<file path="config.mk">
export PLATFORM = asap7
export DESIGN_NAME = ula_multiciclo_flat
export DESIGN_NICKNAME = d
export VERILOG_FILES = /design/src/rtl/ula_multiciclo_if.sv /design/src/rtl/ula_multiciclo.sv /design/src/flat_wrapper.sv
export SDC_FILE = /design/constraint.sdc
export NUM_CORES = 1
export LEC_CHECK = 0
export BUFFER_PORTS_ARGS = -buffer_cell BUFx3_ASAP7_75t_R
export CAP_MARGIN = 20
export CORE_UTILIZATION = 25
export CORNER = BC
export CTS_CLUSTER_SIZE = 14
export DETAILED_ROUTE_END_ITERATION = 8
export PLACE_DENSITY_LB_ADDON = 0.12
export SETUP_SLACK_MARGIN = 30.0
export SYNTH_ARGS = -nofsm -noshare
export SYNTH_HDL_FRONTEND = slang
export SYNTH_SLANG_ARGS = --single-unit
</file>
<file path="constraint.sdc">
# times in ps, capacitances in fF
create_clock -name clk -period 410 [get_ports clk]
set_input_delay 20.5 -clock clk [delete_from_list [all_inputs] [get_ports clk]]
set_output_delay 20.5 -clock clk [all_outputs]
set_load 5 [all_outputs]
</file>
<file path="src/rtl/ula_multiciclo_if.sv">
// Start/done handshake bundle between the register-file controller and the multi-cycle ALU.
// The controller drives the request side; the ALU returns result and flags.
interface ula_multiciclo_if #(
    parameter int WIDTH = 8
);
    logic             start;
    logic [2:0]       op;
    logic [WIDTH-1:0] a;
    logic [WIDTH-1:0] b;
    logic [WIDTH-1:0] result;
    logic             done;
    logic             busy;
    logic             zero;
    logic             carry;

    modport master (
        output start, op, a, b,
        input  result, done, busy, zero, carry
    );

    modport slave (
        input  start, op, a, b,
        output result, done, busy, zero, carry
    );
endinterface

</file>
<file path="src/rtl/ula_multiciclo.sv">
// Multi-cycle ALU: single-cycle logic/arith, shift-add MUL, restoring DIV.
// Optional divider: define ULA_DIV_EN; otherwise op 111 flags an illegal op.
module ula_multiciclo #(
    parameter int WIDTH  = 8,
    parameter int ITER_W = 3
) (
    input logic            clk,
    input logic            rst_n,
    ula_multiciclo_if.slave bus
);
    localparam logic [2:0] OP_ADD = 3'b000;
    localparam logic [2:0] OP_SUB = 3'b001;
    localparam logic [2:0] OP_AND = 3'b010;
    localparam logic [2:0] OP_OR  = 3'b011;
    localparam logic [2:0] OP_NOT = 3'b100;
    localparam logic [2:0] OP_SHL = 3'b101;
    localparam logic [2:0] OP_MUL = 3'b110;
    localparam logic [2:0] OP_DIV = 3'b111;

    typedef enum logic [1:0] {S_IDLE, S_EXEC, S_DONE} state_t;

    state_t               r_state;
    logic [2:0]           r_op;
    logic [WIDTH-1:0]     r_a;
    logic [WIDTH-1:0]     r_b;
    logic [ITER_W-1:0]    r_cnt;
    logic [2*WIDTH-1:0]   r_p;
    logic [2*WIDTH-1:0]   r_mc;
    logic [WIDTH-1:0]     r_result;
    logic                 r_done;
    logic                 r_busy;
    logic                 r_zero;
    logic                 r_carry;

    logic [WIDTH:0]       w_sum;
    logic [WIDTH:0]       w_dif;
    logic [WIDTH:0]       w_shl;
    logic [2*WIDTH-1:0]   w_pnext;
    logic [WIDTH-1:0]     w_res;
    logic                 w_cy;
    logic                 w_multi;
    logic                 w_last;
`ifdef ULA_DIV_EN
    logic [WIDTH-1:0]     r_rem;
    logic [WIDTH:0]       w_shift;
    logic [WIDTH:0]       w_trial;
    logic [WIDTH-1:0]     w_rnext;
    logic [WIDTH-1:0]     w_qnext;
`endif

    always_comb begin
        w_sum   = {1'b0, r_a} + {1'b0, r_b};
        w_dif   = {1'b0, r_a} - {1'b0, r_b};
        // bit WIDTH of the widened shift holds the last bit pushed out
        w_shl   = {1'b0, r_a} << r_b[ITER_W-1:0];
        w_pnext = r_p + (r_b[0] ? r_mc : '0);
        w_last  = (r_cnt == ITER_W'(WIDTH - 1));
`ifdef ULA_DIV_EN
        w_shift = {r_rem, r_a[WIDTH-1]};
        w_trial = w_shift - {1'b0, r_b};
        w_rnext = w_trial[WIDTH] ? w_shift[WIDTH-1:0] : w_trial[WIDTH-1:0];
        w_qnext = {r_a[WIDTH-2:0], ~w_trial[WIDTH]};
        w_multi = (r_op == OP_MUL) || (r_op == OP_DIV);
`else
        w_multi = (r_op == OP_MUL);
`endif
        w_res = '0;
        w_cy  = 1'b0;
        unique case (r_op)
            OP_ADD: begin
                w_res = w_sum[WIDTH-1:0];
                w_cy  = w_sum[WIDTH];
            end
            OP_SUB: begin
                w_res = w_dif[WIDTH-1:0];
                w_cy  = w_dif[WIDTH];
            end
            OP_AND: w_res = r_a & r_b;
            OP_OR:  w_res = r_a | r_b;
            OP_NOT: w_res = ~r_a;
            OP_SHL: begin
                w_res = w_shl[WIDTH-1:0];
                w_cy  = w_shl[WIDTH];
            end
            OP_MUL: begin
                w_res = w_pnext[WIDTH-1:0];
                w_cy  = |w_pnext[2*WIDTH-1:WIDTH];
            end
            OP_DIV: begin
`ifdef ULA_DIV_EN
                w_res = w_qnext;
                w_cy  = (r_b == '0);
`else
                w_res = '0;
                w_cy  = 1'b1;
`endif
            end
            default: begin
                w_res = '0;
                w_cy  = 1'b0;
            end
        endcase
    end

    always_ff @(posedge clk or negedge rst_n) begin
        if (!rst_n) begin
            r_state  <= S_IDLE;
            r_op     <= '0;
            r_a      <= '0;
            r_b      <= '0;
            r_cnt    <= '0;
            r_p      <= '0;
            r_mc     <= '0;
            r_result <= '0;
            r_done   <= 1'b0;
            r_busy   <= 1'b0;
            r_zero   <= 1'b0;
            r_carry  <= 1'b0;
`ifdef ULA_DIV_EN
            r_rem    <= '0;
`endif
        end else begin
            r_done <= 1'b0;
            unique case (r_state)
                S_IDLE: begin
                    if (bus.start) begin
                        r_op    <= bus.op;
                        r_a     <= bus.a;
                        r_b     <= bus.b;
                        r_cnt   <= '0;
                        r_p     <= '0;
                        r_mc    <= {{WIDTH{1'b0}}, bus.a};
`ifdef ULA_DIV_EN
                        r_rem   <= '0;
`endif
                        r_busy  <= 1'b1;
                        r_state <= S_EXEC;
                    end
                end
                S_EXEC: begin
                    if (r_op == OP_MUL) begin
                        r_p  <= w_pnext;
                        r_mc <= r_mc << 1;
                        r_b  <= r_b >> 1;
                    end
`ifdef ULA_DIV_EN
                    if (r_op == OP_DIV) begin
                        r_rem <= w_rnext;
                        r_a   <= w_qnext;
                    end
`endif
                    if (!w_multi || w_last) begin
                        r_result <= w_res;
                        r_zero   <= (w_res == '0);
                        r_carry  <= w_cy;
                        r_done   <= 1'b1;
                        r_busy   <= 1'b0;
                        r_state  <= S_IDLE;
                    end else begin
                        r_cnt <= r_cnt + 1'b1;
                    end
                end
                default: r_state <= S_IDLE;
            endcase
        end
    end

    assign bus.result = r_result;
    assign bus.done   = r_done;
    assign bus.busy   = r_busy;
    assign bus.zero   = r_zero;
    assign bus.carry  = r_carry;
endmodule

</file>
<file path="src/flat_wrapper.sv">
// flat-port wrapper written by rule: the top's interface ports become plain ports
module ula_multiciclo_flat 
#(
    parameter int WIDTH  = 8,
    parameter int ITER_W = 3
)
  (clk, rst_n, bus_start, bus_op, bus_a, bus_b, bus_result, bus_done, bus_busy, bus_zero, bus_carry);
  ula_multiciclo_if #(.WIDTH(WIDTH)) bus_i ();
  input logic clk;
  input logic rst_n;
  input wire logic [$bits(bus_i.start)-1:0] bus_start;
  input wire logic [$bits(bus_i.op)-1:0] bus_op;
  input wire logic [$bits(bus_i.a)-1:0] bus_a;
  input wire logic [$bits(bus_i.b)-1:0] bus_b;
  output wire logic [$bits(bus_i.result)-1:0] bus_result;
  output wire logic [$bits(bus_i.done)-1:0] bus_done;
  output wire logic [$bits(bus_i.busy)-1:0] bus_busy;
  output wire logic [$bits(bus_i.zero)-1:0] bus_zero;
  output wire logic [$bits(bus_i.carry)-1:0] bus_carry;
  assign bus_i.start = bus_start;
  assign bus_i.op = bus_op;
  assign bus_i.a = bus_a;
  assign bus_i.b = bus_b;
  assign bus_result = bus_i.result;
  assign bus_done = bus_i.done;
  assign bus_busy = bus_i.busy;
  assign bus_zero = bus_i.zero;
  assign bus_carry = bus_i.carry;
  ula_multiciclo #(.WIDTH(WIDTH), .ITER_W(ITER_W)) u_core (.clk(clk), .rst_n(rst_n), .bus(bus_i));
endmodule
</file>
* After elaboration in Yosys (flattened, before gate mapping)
Cells that the tools add are included.
** Word-level totals
- Register bits after elaboration :: 68
- Bits of input ports :: 22
- Output and inout bits :: 12
- Word-level logic and storage cells :: 69
** Operators by class
- $add $sub $neg :: 4
- Equality and inequality tests :: 13
- Shift-type cells :: 1
- Muxes and demuxes :: 23
- Bitwise gates (word level) :: 3
- Reduce and logical (&&, ||, !) cells :: 13
** Operator list (number)
- $mux 16 :: 5
- $pmux 16 s2 :: 2
- $pmux 8 s8 :: 1
- $add 16x16->16 :: 1
- $mux 8 :: 2
- $pmux 8 s2 :: 1
- $eq 3x3->1 const B :: 5
- $add 8x8->9 :: 1
- $reduce_and 3->1 :: 3
- $shl 8x3->9 :: 1
- $sub 8x8->9 :: 1
- $and 8x8->8 :: 1
- $logic_not 8->1 :: 1
- $not 8->8 :: 1
- $or 8x8->8 :: 1
- $reduce_or 8->1 :: 1
- $eq 3x2->1 const B :: 2
- $mux 3 :: 2
- $pmux 3 s2 :: 1
- $reduce_and 2->1 :: 3
- $pmux 1 s5 :: 1
- $mux 1 :: 4
- $mux 2 :: 2
- $ne 2x1->1 const B :: 2
- 11 further kinds :: 12

* Logic depth before layout (Yosys ltp)
Gate-level depths: netlist of run 1.
- Depth in word-level cells :: 5
- Depth in mapped cells :: 19
- Gate-level depth less buffers :: 17

* Worst setup path before layout of run 1
No wires, ideal clock.
- Kind :: register to register
- Start point :: reg u_core.r_b[0]
- End point :: reg u_core.r_zero, in the netlist u_core.bus.zero
- Library setup time :: 15.3 ps
- Data arrival time :: 400.4 ps
- Setup slack :: -5.8 ps
- Cell stages (with the launch flop) :: 17
- Buffers on the path :: 3
- Clock period less this slack :: 415.8 ps
- Cells stage by stage :: DFFASRHQNx1 BUFx3 BUFx2 BUFx2 NOR2x1 FAx1 MAJx2 MAJx2 FAx1 AND2x2 AO21x1 AO32x1 AO221x1 AO221x1 OR4x1 OR4x1 OAI22x1
** On the way
- Cells in the longest elaborated chain, start to end :: 4
- Elaborated cells on any way between the ends :: 9
- Those cells by class :: add/sub: 3; shift: 1; mux: 2; bitwise: 2; reduce/logical: 1
** Ends and longest elaborated chain
- from (decl) :: RTL line ula_multiciclo.sv:25 : logic [WIDTH-1:0] r_b;
- from (signal assigned) :: RTL line ula_multiciclo.sv:129 : r_b <= bus.b;
- from (signal assigned) :: RTL line ula_multiciclo.sv:144 : r_b <= r_b >> 1;
- $mux 16 :: RTL line ula_multiciclo.sv:56 : w_pnext = r_p + (r_b[0] ? r_mc : '0);
- $add 16x16->16 :: RTL line ula_multiciclo.sv:56
- $pmux 8 s8 (*) :: RTL line ula_multiciclo.sv:69 : unique case (r_op)
- $logic_not 8->1 (*) :: RTL line ula_multiciclo.sv:154 : r_zero <= (w_res == '0);
- to (signal assigned) :: RTL line ula_multiciclo.sv:154
- to (decl) :: RTL line ula_multiciclo.sv:32 : logic r_zero;
Every way passes the cells marked *; elsewhere a longest branch is shown, timed or not.
A chain may end at the register's enable or synchronous reset.

* Final worst setup path of run 1
- Start point :: reg u_core.r_a[0]
- End point :: reg u_core.r_zero, in the netlist u_core.bus.zero
** On the way
- Cells in the longest elaborated chain, start to end :: 3
- Elaborated cells on any way between the ends :: 8
- Those cells by class :: add/sub: 2; shift: 1; mux: 1; bitwise: 3; reduce/logical: 1
** Ends and longest elaborated chain
- from (decl) :: RTL line ula_multiciclo.sv:24 : logic [WIDTH-1:0] r_a;
- from (signal assigned) :: RTL line ula_multiciclo.sv:128 : r_a <= bus.a;
- $sub 8x8->9 (tied with other cells) :: RTL line ula_multiciclo.sv:53 : w_dif = {1'b0, r_a} - {1'b0, r_b};
- $pmux 8 s8 (*) :: RTL line ula_multiciclo.sv:69
- $logic_not 8->1 (*) :: RTL line ula_multiciclo.sv:154
Marked as above.

==> results of run 1 <==
==> Yosys cell counts, types with 6 or more instances <==
master                   instances
NOR2x1_ASAP7_75t_R              36
OR4x1_ASAP7_75t_R                9
OR2x2_ASAP7_75t_R               17
AO32x1_ASAP7_75t_R              15
OAI22x1_ASAP7_75t_R              6
OR3x1_ASAP7_75t_R               20
INVx1_ASAP7_75t_R               65
AO21x1_ASAP7_75t_R              46
AND2x2_ASAP7_75t_R              14
DFFASRHQNx1_ASAP7_75t_R         66
FAx1_ASAP7_75t_R                 7
OA211x2_ASAP7_75t_R             27
MAJx2_ASAP7_75t_R               27
AND3x1_ASAP7_75t_R              17
OA21x2_ASAP7_75t_R              24
NAND2x1_ASAP7_75t_R             43
XNOR2x2_ASAP7_75t_R             31
XOR2x2_ASAP7_75t_R              11
BUFx2_ASAP7_75t_R               54
AO221x1_ASAP7_75t_R             14
AOI21x1_ASAP7_75t_R             25
OAI21x1_ASAP7_75t_R             28
==> through the flow <==
step	power [mW]	hold slack [ps]	instance area [sq um]	util (%)
CTS	1.23	2.08	93.0	28.9
detailed placement	1.04	34.7	88.9	27.6
finish	1.23	5.94	93.6	29.0
global route	1.28	3.21	93.6	29.0
global placement	1.04	34.6	88.9	27.6
floorplan	0.951	3.60	85.7	-
==> sequential cells by signal, indices dropped and copies added, names as in the netlist <==
| register | count |
|---|---|
| u_core.r_mc | 16 |
| u_core.r_p | 16 |
| u_core.bus.result | 8 |
| u_core.r_a | 8 |
| u_core.r_b | 8 |
| u_core.r_cnt | 3 |
| u_core.r_op | 3 |
| u_core.bus.carry | 1 |
| u_core.bus.done | 1 |
| u_core.bus.zero | 1 |
| u_core.r_state | 1 |
==> worst paths after layout <==
| check | slack (ps) | start | end | cells past startpoint |
|---|---|---|---|---|
| worst max register to register | 32 | u_core.r_a[0]$_DFFE_PN0P_ | u_core.bus.zero$_DFFE_PN0P_ | 15 |
| min in group clk | 7 | bus_op[2] | u_core.r_op[2]$_DFFE_PN0P_ | 4 |
| worst min register to register | 40 | u_core.r_cnt[2]$_DFFE_PN0P_ | u_core.r_cnt[2]$_DFFE_PN0P_ | 1 |
| worst min-delay path | 6 | rst_n | u_core.r_b[3]$_DFFE_PN0P_ | 4 |
| max in group asynchronous | 347 | rst_n | u_core.r_p[12]$_DFFE_PN0P_ | 5 |
| worst max-delay path | 32 | u_core.r_a[0]$_DFFE_PN0P_ | u_core.bus.zero$_DFFE_PN0P_ | 15 |
==> power groups by stage <==
stage               logic, mW  registers (mW)  clock network [mW]
detailed placement      0.683           0.353                   0
floorplan               0.654           0.297                   0
global route            0.723           0.353               0.203
global placement        0.682           0.353                   0
finish                  0.694           0.347               0.190
CTS                     0.691           0.348               0.195
==> metal layers <==
metal / vias to the layer above / share of wire [%] / global-route usage, % / wire [microns]
M7: - / 0 / 0 / 0
M6: 0 / 0 / 0 / 0
M5: 0 / 1.9 / 1.70 / 41
M4: 26 / 6.6 / 1.69 / 141
M3: 274 / 46 / 12.0 / 996
M2: 3716 / 45 / 16.3 / 964
M1: 2326 / - / - / -
==> logic make-up after synthesis <==
kind of cell | synth area share, %
simple gates | 18.8
flops | 30.4
compound gates | 27.6
xor+xnor | 8.19
fa+ha+maj | 6.05
buf+inv | 8.95
other cells | 0.0532
==> layout make-up <==
| type | count | area (sq um) |
|---|---|---|
| Clock buffer | 14 | 1.60 |
| Sequential cell | 66 | 25.0 |
| Multi-Input combinational cell | 444 | 49.9 |
| Timing Repair Buffer | 87 | 7.35 |
| Inverter | 65 | 2.87 |
| Tap cell | 132 | 3.85 |
| Fill cell | 1521 | 229 |
| Tie cell | 66 | 2.89 |
| Clock inverter | 1 | 0.0875 |
==> worst max-delay path, cell delays in order (launching register included) <==
cell and delay (ps):
DFFASRHQNx1_ASAP7_75t_R 64, NAND2x2_ASAP7_75t_R 21, INVx2_ASAP7_75t_R 8, FAx1_ASAP7_75t_R 16, INVx1_ASAP7_75t_R 15, MAJx2_ASAP7_75t_R 23, MAJx2_ASAP7_75t_R 22, MAJx2_ASAP7_75t_R 21
MAJx2_ASAP7_75t_R 22, FAx1_ASAP7_75t_R 22, XNOR2x2_ASAP7_75t_R 30, AO222x2_ASAP7_75t_R 28, AOI211x1_ASAP7_75t_R 14, OAI21x1_ASAP7_75t_R 13, OR4x1_ASAP7_75t_R 28, OAI22x1_ASAP7_75t_R 12
==> timing repair <==
| item | CTS | global route |
|---|---|---|
| gates resized for setup | 1 | 2 |
| setup buffers | 0 | 1 |
| hold endpoints to repair | 37 | 14 |
| setup endpoints to repair | 2 | 3 |
| hold buffers | 34 | 2 |
==> impl_results.rst, run 1 <==
.. list-table::
   :header-rows: 1

   * - Metric
     - Value
   * - Result of the run
     - finished, final reports clean
   * - Height of the chip
     - 20.1 microns
   * - YS warnings
     - 1
   * - Mean post-synth cell area
     - 0.129 sq um
   * - Area enclosed by the die boundary
     - 405 sq um
   * - Slew at the pin with the worst max-slew slack
     - 143 ps
   * - Number of buffers added by the clock tree synthesis step
     - 9
   * - Horizontal extent of the die
     - 20.1 microns
   * - Routed wire length
     - 2150 microns
   * - Crit path kind
     - reg2reg
   * - Hold violation total from the final report
     - 0
   * - I/O Pins
     - 34
   * - Clock latency at the later pin of the worst-skew pair
     - 49 ps
   * - Fraction of power consumed by sequential logic
     - 28.2%
   * - Kind of path behind the tightest hold check
     - in2async
   * - Largest net degree at the start of global routing
     - 67
   * - Final global-route overflow total
     - 0
   * - Slew Limit Fails
     - 0
   * - Switching share of power
     - 43.1%
   * - Overall global routing resource usage
     - 6.46%
   * - Ys async rst share
     - 100%
   * - Std cell rows
     - 66
   * - Static Leak
     - 51.8 nW
   * - Most frequent cells in the layout
     - DFFASRHQNx1_ASAP7_75t_R, TIEHIx1_ASAP7_75t_R, INVx1_ASAP7_75t_R, BUFx3_ASAP7_75t_R, AO21x1_ASAP7_75t_R
   * - Worst clock skew
     - 3.60 ps
   * - Commonest register cell after synthesis
     - DFFASRHQNx1_ASAP7_75t_R
   * - Cell total after placement
     - 822
   * - HPWL Detailed
     - 1550 microns
   * - Vias in the first global route
     - 5766
   * - Number of instances in the synthesized netlist
     - 636
   * - Number of buffers added on ports
     - 33
   * - Proportion of synthesized chip area in sequential cells
     - 30.4%
   * - Startpoint class of the critical path
     - register
   * - Vias
     - 6342
   * - Fmax
     - 2650 MHz
   * - Global-route wire length before repair
     - 3250 microns
   * - Antenna cell count
     - 0
   * - Synthesized area
     - 82.2 sq um
   * - CP required
     - 445 ps
   * - Final standard cell count with taps included and fillers excluded
     - 875
   * - Proportion of power drawn by combinational gates
     - 56.4%
   * - Internal portion of total power
     - 0.700 mW
   * - Cell types occupying the most area after synthesis
     - DFFASRHQNx1_ASAP7_75t_R, XNOR2x2_ASAP7_75t_R, AO21x1_ASAP7_75t_R
   * - Relative slew margins
     - 55.3%
   * - Maximum level of the CTS H-tree
     - 3
   * - Worst Setup Slack post-DPL
     - 30.6 ps
   * - Pre-Repair DR Iteration Count
     - 4
   * - Worst EP arrival
     - 413 ps
   * - Proportion of power drawn by the clock network
     - 15.4%
   * - P_sw
     - 0.531 mW
   * - Synth-to-layout area growth
     - 13.8%
   * - Vias/cell
     - 7.25
   * - Power density relative to cell area
     - 13100 nW/um^2
   * - Kind of end point of the critical path
     - register
   * - Final count of negative-setup-slack endpoints
     - 0
   * - Placeable core area
     - 322 sq um
   * - TritonCTS clock tree
     - built
   * - Number of remaining DRC errors
     - 0
   * - Post-layout worst setup margin
     - 32.1 ps
   * - Flop and latch count out of synthesis
     - 66
   * - DRT iter0 DRCs
     - 145
   * - Initial core utilization
     - 25.5%
   * - # Max-Cap Violations
     - 0
   * - Worst IR Drop VDD
     - 0.00252 V
   * - Nets
     - 768
   * - Yosys top cell by area
     - DFFASRHQNx1_ASAP7_75t_R
   * - Number of buffers between clock root and the deepest sink
     - 2
   * - Post-detailed-route count of antenna-violating nets
     - 0
   * - Fraction of layout instances using a drive strength above 1
     - 35.7%
   * - Clk slew on worst S/H paths
     - 18 ps
   * - Final total negative setup slack
     - 0 ps
   * - Unrepaired setup endpoints after global routing
     - yes
   * - Post-route fraction of the period consumed by the critical path
     - 92.2%
   * - Drt wl/cell
     - 2.45 microns
   * - Global placement routability congestion
     - 0.562
   * - Largest driver fanout on the critical path
     - 5
   * - Post-synth cell types
     - 36
   * - Clock sink count
     - 66
   * - Root buf cell
     - BUFx4_ASAP7_75t_R
   * - Tmin final
     - 378 ps
   * - Synth top area share
     - 30.4%
Power figures use the tool's default switching activity.
==> run 2, diff against run 1 <==
--- a/config.mk
+++ b/config.mk
@@ -7,6 +7,8 @@
 export LEC_CHECK = 0
 export BUFFER_PORTS_ARGS = -buffer_cell BUFx3_ASAP7_75t_R
 export CAP_MARGIN = 20
+export CELL_PAD_IN_SITES_DETAIL_PLACEMENT = 1
+export CELL_PAD_IN_SITES_GLOBAL_PLACEMENT = 2
 export CORE_UTILIZATION = 25
 export CORNER = BC
 export CTS_CLUSTER_SIZE = 14
==> constraint.sdc (replaced) <==
# times in ps, capacitances in fF
create_clock -name clk -period 410 [get_ports clk]
set_input_delay 61.5 -clock clk [delete_from_list [all_inputs] [get_ports clk]]
set_output_delay 61.5 -clock clk [all_outputs]
set_load 5 [all_outputs]
==> impl_results.rst, run 2 (synthesis gave the netlist of run 1 again) <==
.. list-table::
   :header-rows: 1

   * - Metric
     - Value
   * - Number of buffers added by the clock tree synthesis step
     - 9 (unchanged)
   * - Vias in the first global route
     - 5673 (-1.6%)
   * - Clock sink count
     - 66 (unchanged)
   * - Global placement routability congestion
     - 0.553 (-1.6%)
   * - Tmin final
     - 369 ps (-9.36 ps)
   * - Number of remaining DRC errors
     - 0 (unchanged)
   * - Pre-Repair DR Iteration Count
     - 4 (unchanged)
   * - Routed wire length
     - 2240 microns (+4.4%)
   * - Slew at the pin with the worst max-slew slack
     - 137 ps (-6.31 ps)
   * - Largest net degree at the start of global routing
     - 67 (unchanged)
   * - Kind of path behind the tightest hold check
     - in2async
   * - Horizontal extent of the die
     - 20.1 microns (unchanged)
   * - Initial core utilization
     - 25.5% (unchanged)
   * - Post-detailed-route count of antenna-violating nets
     - 0 (unchanged)
   * - Worst IR Drop VDD
     - 0.00292 V (+16%)
   * - Slack of the worst reg-to-reg path
     - 41 ps (+9 ps)
   * - Fmax
     - 2710 MHz (+2.5%)
   * - Number of buffers between clock root and the deepest sink
     - 2 (unchanged)
   * - Relative slew margins
     - 57.3% (+2.0 points)
   * - Global-route wire length before repair
     - 3350 microns (+3.0%)
   * - Worst EP arrival
     - 404 ps (-9 ps)
   * - Antenna cell count
     - 0 (unchanged)
   * - Unrepaired setup endpoints after global routing
     - no
   * - Root buf cell
     - BUFx4_ASAP7_75t_R
   * - Maximum level of the CTS H-tree
     - 3 (unchanged)
   * - CP required
     - 445 ps (about the same)
   * - Clock latency at the later pin of the worst-skew pair
     - 49 ps (about the same)
   * - Area enclosed by the die boundary
     - 405 sq um (unchanged)
   * - Vias
     - 6102 (-3.8%)
   * - Reg2Reg Depth
     - 13 (-2)
   * - Static Leak
     - 50.7 nW (-2.1%)
   * - I/O Pins
     - 34 (unchanged)
   * - Post-layout util
     - 28.4% (-0.68 points)
   * - Final standard cell count with taps included and fillers excluded
     - 842 (-3.8%)
   * - Reg2Reg Capture Point
     - u_core.bus.zero$_DFFE_PN0P_
   * - Slew Limit Fails
     - 0 (unchanged)
   * - Result of the run
     - finished, final reports clean
   * - Synth-to-layout area growth
     - 11.2%
   * - Largest driver fanout on the critical path
     - 5 (unchanged)
   * - Worst clock skew
     - 3.53 ps (-0.0703 ps)
   * - Drt wl/cell
     - 2.66 microns (+8.5%)
   * - Placeable core area
     - 322 sq um (unchanged)
   * - Vias/cell
     - 7.25 (about the same)
   * - FF-to-FF Start
     - u_core.r_a[0]$_DFFE_PN0P_
   * - Overall global routing resource usage
     - 6.72% (+0.26 points)
   * - Std cell rows
     - 66 (unchanged)
   * - Number of buffers added on ports
     - 33 (unchanged)
   * - Hold violation total from the final report
     - 0 (unchanged)
   * - Power density relative to cell area
     - 13600 nW/um^2 (+3.5%)
   * - Kind of end point of the critical path
     - register
   * - DRT iter0 DRCs
     - 153 (+5.5%)
   * - Top Registers
     - u_core.r_mc x16, u_core.r_p x16
   * - Nets
     - 734 (-4.4%)
   * - Most frequent cells in the layout
     - DFFASRHQNx1_ASAP7_75t_R, TIEHIx1_ASAP7_75t_R, INVx1_ASAP7_75t_R, BUFx3_ASAP7_75t_R, AO21x1_ASAP7_75t_R
   * - HPWL Detailed
     - 1670 microns (+7.2%)
   * - Fraction of layout instances using a drive strength above 1
     - 32.8% (-2.8 points)
   * - Startpoint class of the critical path
     - register
   * - Crit path kind
     - reg2reg
   * - Final total negative setup slack
     - 0 ps (unchanged)
   * - # Max-Cap Violations
     - 0 (unchanged)
   * - Final global-route overflow total
     - 0 (unchanged)
   * - Height of the chip
     - 20.1 microns (unchanged)
   * - Clk slew on worst S/H paths
     - 19 ps (about the same)
   * - Final count of negative-setup-slack endpoints
     - 0 (unchanged)
   * - Cell total after placement
     - 823 (+0.12%)
   * - TritonCTS clock tree
     - built
   * - Post-route fraction of the period consumed by the critical path
     - 89.9% (-2.3 points)
run 2: cell count changes in the layout (fill, tap and decap cells not counted), sizes merged:
cell and delta:
BUF -35, INV +2
run 2: cell type report:
cell class,instances,area [sq um]
Clock buffer,13,1.69
Tie cell,66,2.89
Sequential cell,66,25.0
Clock inverter,3,0.219
Fill cell,1727,231
Tap cell,132,3.85
Inverter,65,2.89
Multi-Input combinational cell,444,49.9
Timing Repair Buffer,53,4.93
run 2: repair_timing:
action                     CTS  global route
setup buffers                0             2
setup endpoints to repair    0             1
hold buffers                 0             0
resized for setup            0             1
run 2: worst max-delay path, cell delays in order (launching register included):
cell	delay, ps
DFFASRHQNx1_ASAP7_75t_R	63
NOR2x2_ASAP7_75t_R	15
FAx1_ASAP7_75t_R	20
MAJx2_ASAP7_75t_R	25
MAJx2_ASAP7_75t_R	24
FAx1_ASAP7_75t_R	39
AND2x2_ASAP7_75t_R	20
AO21x1_ASAP7_75t_R	15
AO32x1_ASAP7_75t_R	23
AO221x1_ASAP7_75t_R	22
AO221x1_ASAP7_75t_R	26
OR4x1_ASAP7_75t_R	25
OR4x1_ASAP7_75t_R	25
OAI22x1_ASAP7_75t_R	11
run 2: power by group:
| group | switching, mW | internal [mW] |
|---|---|---|
| logic | 0.344 | 0.345 |
| registers | 0.0920 | 0.257 |
| clock network | 0.0986 | 0.108 |
run 2: routing by layer:
| metal | track usage [%] | wire length [microns] | vias up |
|---|---|---|---|
| M1 | - | - | 2259 |
| M2 | 17.0 | 1040 | 3601 |
| M3 | 13.1 | 1070 | 219 |
| M4 | 1.39 | 96 | 23 |
| M5 | 1.19 | 24 | 0 |
| M6 | 0 | 0 | 0 |
| M7 | 0 | 0 | - |
run 2: how the worst max path moves through the flow:
| stage | from | to | slack, ps | cells past startpoint |
|---|---|---|---|---|
| global placement | u_core.r_b[0]$_DFFE_PN0P_ | u_core.bus.zero$_DFFE_PN0P_ | 43 | 16 |
| floorplan | u_core.r_b[0]$_DFFE_PN0P_ | u_core.bus.zero$_DFFE_PN0P_ | 30 | 16 |
| CTS | u_core.r_b[0]$_DFFE_PN0P_ | u_core.bus.zero$_DFFE_PN0P_ | 37 | 16 |
| global route | u_core.r_b[0]$_DFFE_PN0P_ | u_core.bus.zero$_DFFE_PN0P_ | 31 | 12 |
| finish | u_core.r_a[0]$_DFFE_PN0P_ | u_core.bus.zero$_DFFE_PN0P_ | 41 | 13 |
| detailed placement | u_core.r_b[0]$_DFFE_PN0P_ | u_core.bus.zero$_DFFE_PN0P_ | 41 | 16 |
run 2: per-stage QoR:
| stage | setup WS (ps) | power, mW | area (sq um) | hold slack [ps] |
|---|---|---|---|---|
| final | 41.5 | 1.24 | 91.4 | 11.4 |
| after global routing | 30.6 | 1.29 | 91.4 | 8.84 |
| after CTS | 37.1 | 1.25 | 90.9 | 20.5 |
| after detailed placement | 40.6 | 1.04 | 89.0 | 40.2 |
| after global placement | 43.0 | 1.04 | 89.0 | 39.0 |
| after floorplan | 30.4 | 0.951 | 85.7 | 37.3 |
==> run 3, diff against run 2 <==
--- a/config.mk
+++ b/config.mk
@@ -13,7 +13,7 @@
 export CORNER = BC
 export CTS_CLUSTER_SIZE = 14
 export DETAILED_ROUTE_END_ITERATION = 8
-export PLACE_DENSITY_LB_ADDON = 0.12
+export PLACE_DENSITY = 0.62
 export SETUP_SLACK_MARGIN = 30.0
 export SYNTH_ARGS = -nofsm -noshare
 export SYNTH_HDL_FRONTEND = slang
==> impl_results.rst, run 3 (synthesis gave the netlist of run 1 again) <==
.. list-table::
   :header-rows: 1

   * - Metric
     - Value
   * - Synth-to-layout area growth
     - 10.6%
   * - Placeable core area
     - 322 sq um (unchanged)
   * - Area of the multi-input gates
     - 49.9 sq um (unchanged)
   * - Initial core utilization
     - 25.5% (unchanged)
   * - Number of cells on the critical path
     - 16 (+3)
   * - I/O Pins
     - 34 (unchanged)
   * - FF-to-FF Start
     - u_core.r_b[0]$_DFFE_PN0P_
   * - Kind of path behind the tightest hold check
     - in2reg
   * - HPWL Detailed
     - 1590 microns (-4.8%)
   * - Clk slew on worst S/H paths
     - 18 ps (about the same)
   * - Post-detailed-route count of antenna-violating nets
     - 0 (unchanged)
   * - Hold violation total from the final report
     - 0 (unchanged)
   * - Vias
     - 6198 (+1.6%)
   * - Top Registers
     - u_core.r_mc x16, u_core.r_p x16
   * - Largest driver fanout on the critical path
     - 4 (-1)
   * - Slack of the worst reg-to-reg path
     - 40 ps (-2 ps)
   * - Worst Setup Slack post-DPL
     - 32.6 ps (-8.08 ps)
   * - Final standard cell count with taps included and fillers excluded
     - 841 (-0.12%)
   * - Number of buffers added on ports
     - 33 (unchanged)
   * - Horizontal extent of the die
     - 20.1 microns (unchanged)
   * - Pwr Total
     - 1.23 mW (-0.75%)
   * - Cell total after placement
     - 819 (-0.49%)
   * - Drt wl/cell
     - 2.54 microns (-4.4%)
   * - Slowest cell on the critical path
     - DFFASRHQNx1_ASAP7_75t_R
   * - TritonCTS clock tree
     - built
   * - Number of buffers added by the clock tree synthesis step
     - 9 (unchanged)
   * - Power density relative to cell area
     - 13600 nW/um^2 (-0.29%)
   * - Global placement routability congestion
     - 0.543 (-1.9%)
   * - Final total negative setup slack
     - 0 ps (unchanged)
   * - Number of remaining DRC errors
     - 0 (unchanged)
   * - Cell family with most CP delay
     - adder cells
   * - Root buf cell
     - BUFx4_ASAP7_75t_R
   * - Area enclosed by the die boundary
     - 405 sq um (unchanged)
   * - Largest net degree at the start of global routing
     - 67 (unchanged)
   * - Number of buffers between clock root and the deepest sink
     - 2 (unchanged)
   * - Worst clock skew
     - 3.50 ps (-0.0311 ps)
   * - Unrepaired setup endpoints after global routing
     - yes
   * - Worst EP arrival
     - 404 ps (about the same)
   * - Most frequent cells in the layout
     - DFFASRHQNx1_ASAP7_75t_R, TIEHIx1_ASAP7_75t_R, INVx1_ASAP7_75t_R, BUFx3_ASAP7_75t_R, AO21x1_ASAP7_75t_R
   * - CP required
     - 444 ps (about the same)
   * - Clock sink count
     - 66 (unchanged)
   * - Height of the chip
     - 20.1 microns (unchanged)
   * - Vias in the first global route
     - 5749 (+1.3%)
   * - Worst Path Buf+Inv
     - 3 (+3)
   * - Static Leak
     - 50.2 nW (-1.1%)
   * - Worst Min Path Start
     - bus_a[6]
   * - Slew Limit Fails
     - 0 (unchanged)
   * - M4 routed wirelength
     - 119 microns (+24%)
   * - Relative slew margins
     - 44.6% (-13 points)
   * - Result of the run
     - finished, final reports clean
   * - Antenna cell count
     - 0 (unchanged)
   * - Startpoint class of the critical path
     - register
   * - Post-route fraction of the period consumed by the critical path
     - 90.4% (+0.47 points)
   * - Crit path cell chain
     - INVx2 > NAND2x2 > INVx2 > FAx1 > INVx1 > MAJx2 > MAJx2 > MAJx2 > MAJx2 > FAx1 > XNOR2x2 > AO222x2 > AOI211x1 > OAI21x1 > OR4x1 > OAI22x1
   * - Worst IR Drop VDD
     - 0.00235 V (-19%)
   * - Pre-Repair DR Iteration Count
     - 3 (-1)
   * - # Max-Cap Violations
     - 0 (unchanged)
   * - Fill count
     - 1712 (-0.87%)
   * - Vias/cell
     - 7.37 (+1.7%)
   * - Std cell rows
     - 66 (unchanged)
   * - Maximum level of the CTS H-tree
     - 3 (unchanged)
   * - Reg2Reg Capture Point
     - u_core.bus.zero$_DFFE_PN0P_
   * - Clock latency at the later pin of the worst-skew pair
     - 49 ps (about the same)
   * - Final global-route overflow total
     - 0 (unchanged)
   * - Hold path depth
     - 2
   * - Nets
     - 733 (-0.14%)
   * - Fraction of layout instances using a drive strength above 1
     - 32.6% (-0.24 points)
   * - Final-layout worst hold slack
     - 24.5 ps (+13.1 ps)
   * - Footprint of the flip-flops and latches
     - 25.0 sq um (unchanged)
   * - Tmin final
     - 370 ps (+1.92 ps)
   * - Most common cell type on the critical path
     - MAJx2_ASAP7_75t_R
   * - Routed wire length
     - 2140 microns (-4.6%)
   * - Fmax
     - 2700 MHz (-0.52%)
   * - Final count of negative-setup-slack endpoints
     - 0 (unchanged)
   * - Hold worst-path end
     - u_core.r_a[6]$_DFFE_PN0P_
   * - Crit path kind
     - reg2reg
   * - DRT iter0 DRCs
     - 126 (-18%)
   * - Reg2Reg Depth
     - 16 (+3)
   * - Post-route M2 wirelength
     - 946 microns (-9.4%)
   * - Maximum single-stage delay on the critical path
     - 57 ps (-6 ps)
   * - Hold buffer count at CTS
     - 0 (unchanged)
   * - Post-layout worst setup margin
     - 39.5 ps (-1.92 ps)
   * - Slew at the pin with the worst max-slew slack
     - 177 ps (+40.7 ps)
   * - Kind of end point of the critical path
     - register
   * - M3 wire len
     - 1040 microns (-2.7%)
   * - Global-route wire length before repair
     - 3260 microns (-2.9%)
   * - Overall global routing resource usage
     - 6.37% (-0.35 points)
## run 3: cell count changes in the layout (fill, tap and decap cells not counted), sizes merged
cell  before  now
INV       68   66
BUF       66   67
## run 3: how the worst max path moves through the flow
| stage | from | end |
|---|---|---|
| after floorplan | u_core.r_b[0]$_DFFE_PN0P_ | u_core.bus.zero$_DFFE_PN0P_ |
| after global placement | u_core.r_b[0]$_DFFE_PN0P_ | u_core.bus.result[6]$_DFFE_PN0P_ |
| after detailed placement | u_core.r_b[0]$_DFFE_PN0P_ | u_core.bus.zero$_DFFE_PN0P_ |
| after CTS | u_core.r_b[0]$_DFFE_PN0P_ | u_core.bus.zero$_DFFE_PN0P_ |
| after global routing | u_core.r_b[0]$_DFFE_PN0P_ | u_core.bus.zero$_DFFE_PN0P_ |
| final | u_core.r_b[0]$_DFFE_PN0P_ | u_core.bus.zero$_DFFE_PN0P_ |
## run 3: stage by stage
step / area [sq um] / util, %
after global routing: 91.0 / 28.2
after CTS: 90.5 / 28.1
after floorplan: 85.7 / -
after detailed placement: 88.6 / 27.5
final: 91.0 / 28.2
after global placement: 88.6 / 27.5
## run 3: repair_timing
| item | in CTS | in global routing |
|---|---|---|
| setup endpoints to repair | 2 | 3 |
| setup buffers | 0 | 6 |
| pin swaps | 0 | 1 |
| gates resized for setup | 1 | 2 |
## run 3: final cells by class
| cell class | count | area share, % |
|---|---|---|
| tie | 66 | 3.17 |
| clock buffer | 15 | 1.89 |
| tap | 132 | 4.23 |
| timing repair buffer | 52 | 5.10 |
| clock inverter | 1 | 0.0801 |
| inverter | 65 | 3.16 |
| sequential | 66 | 27.5 |
| multi-input combinational | 444 | 54.9 |
## run 3: power breakdown
group	internal [mW]	switching, mW
logic	0.348	0.342
clock network	0.101	0.0930
registers	0.257	0.0943
total	0.706	0.529
## run 3: worst register-to-register path, delay by kind of cell, from the launching register on
| family | cells | stage delay, ps |
|---|---|---|
| AO/OA/AOI/OAI | 4 | 67 |
| XOR/XNOR | 1 | 30 |
| adder cells (fa/ha/maj) | 6 | 126 |
| buffers and inverters | 3 | 33 |
| flip-flops | 1 | 57 |
| AND/OR/NAND/NOR | 2 | 42 |
## run 3: routing by layer
| metal | vias up | part of all wire (%) | global-route usage, % |
|---|---|---|---|
| M1 | 2256 | - | - |
| M2 | 3661 | 44 | 16.0 |
| M3 | 247 | 49 | 12.6 |
| M4 | 34 | 5.6 | 1.22 |
| M5 | 0 | 1.3 | 1.14 |
| M6 | 0 | 0 | 0 |
| M7 | - | 0 | 0 |
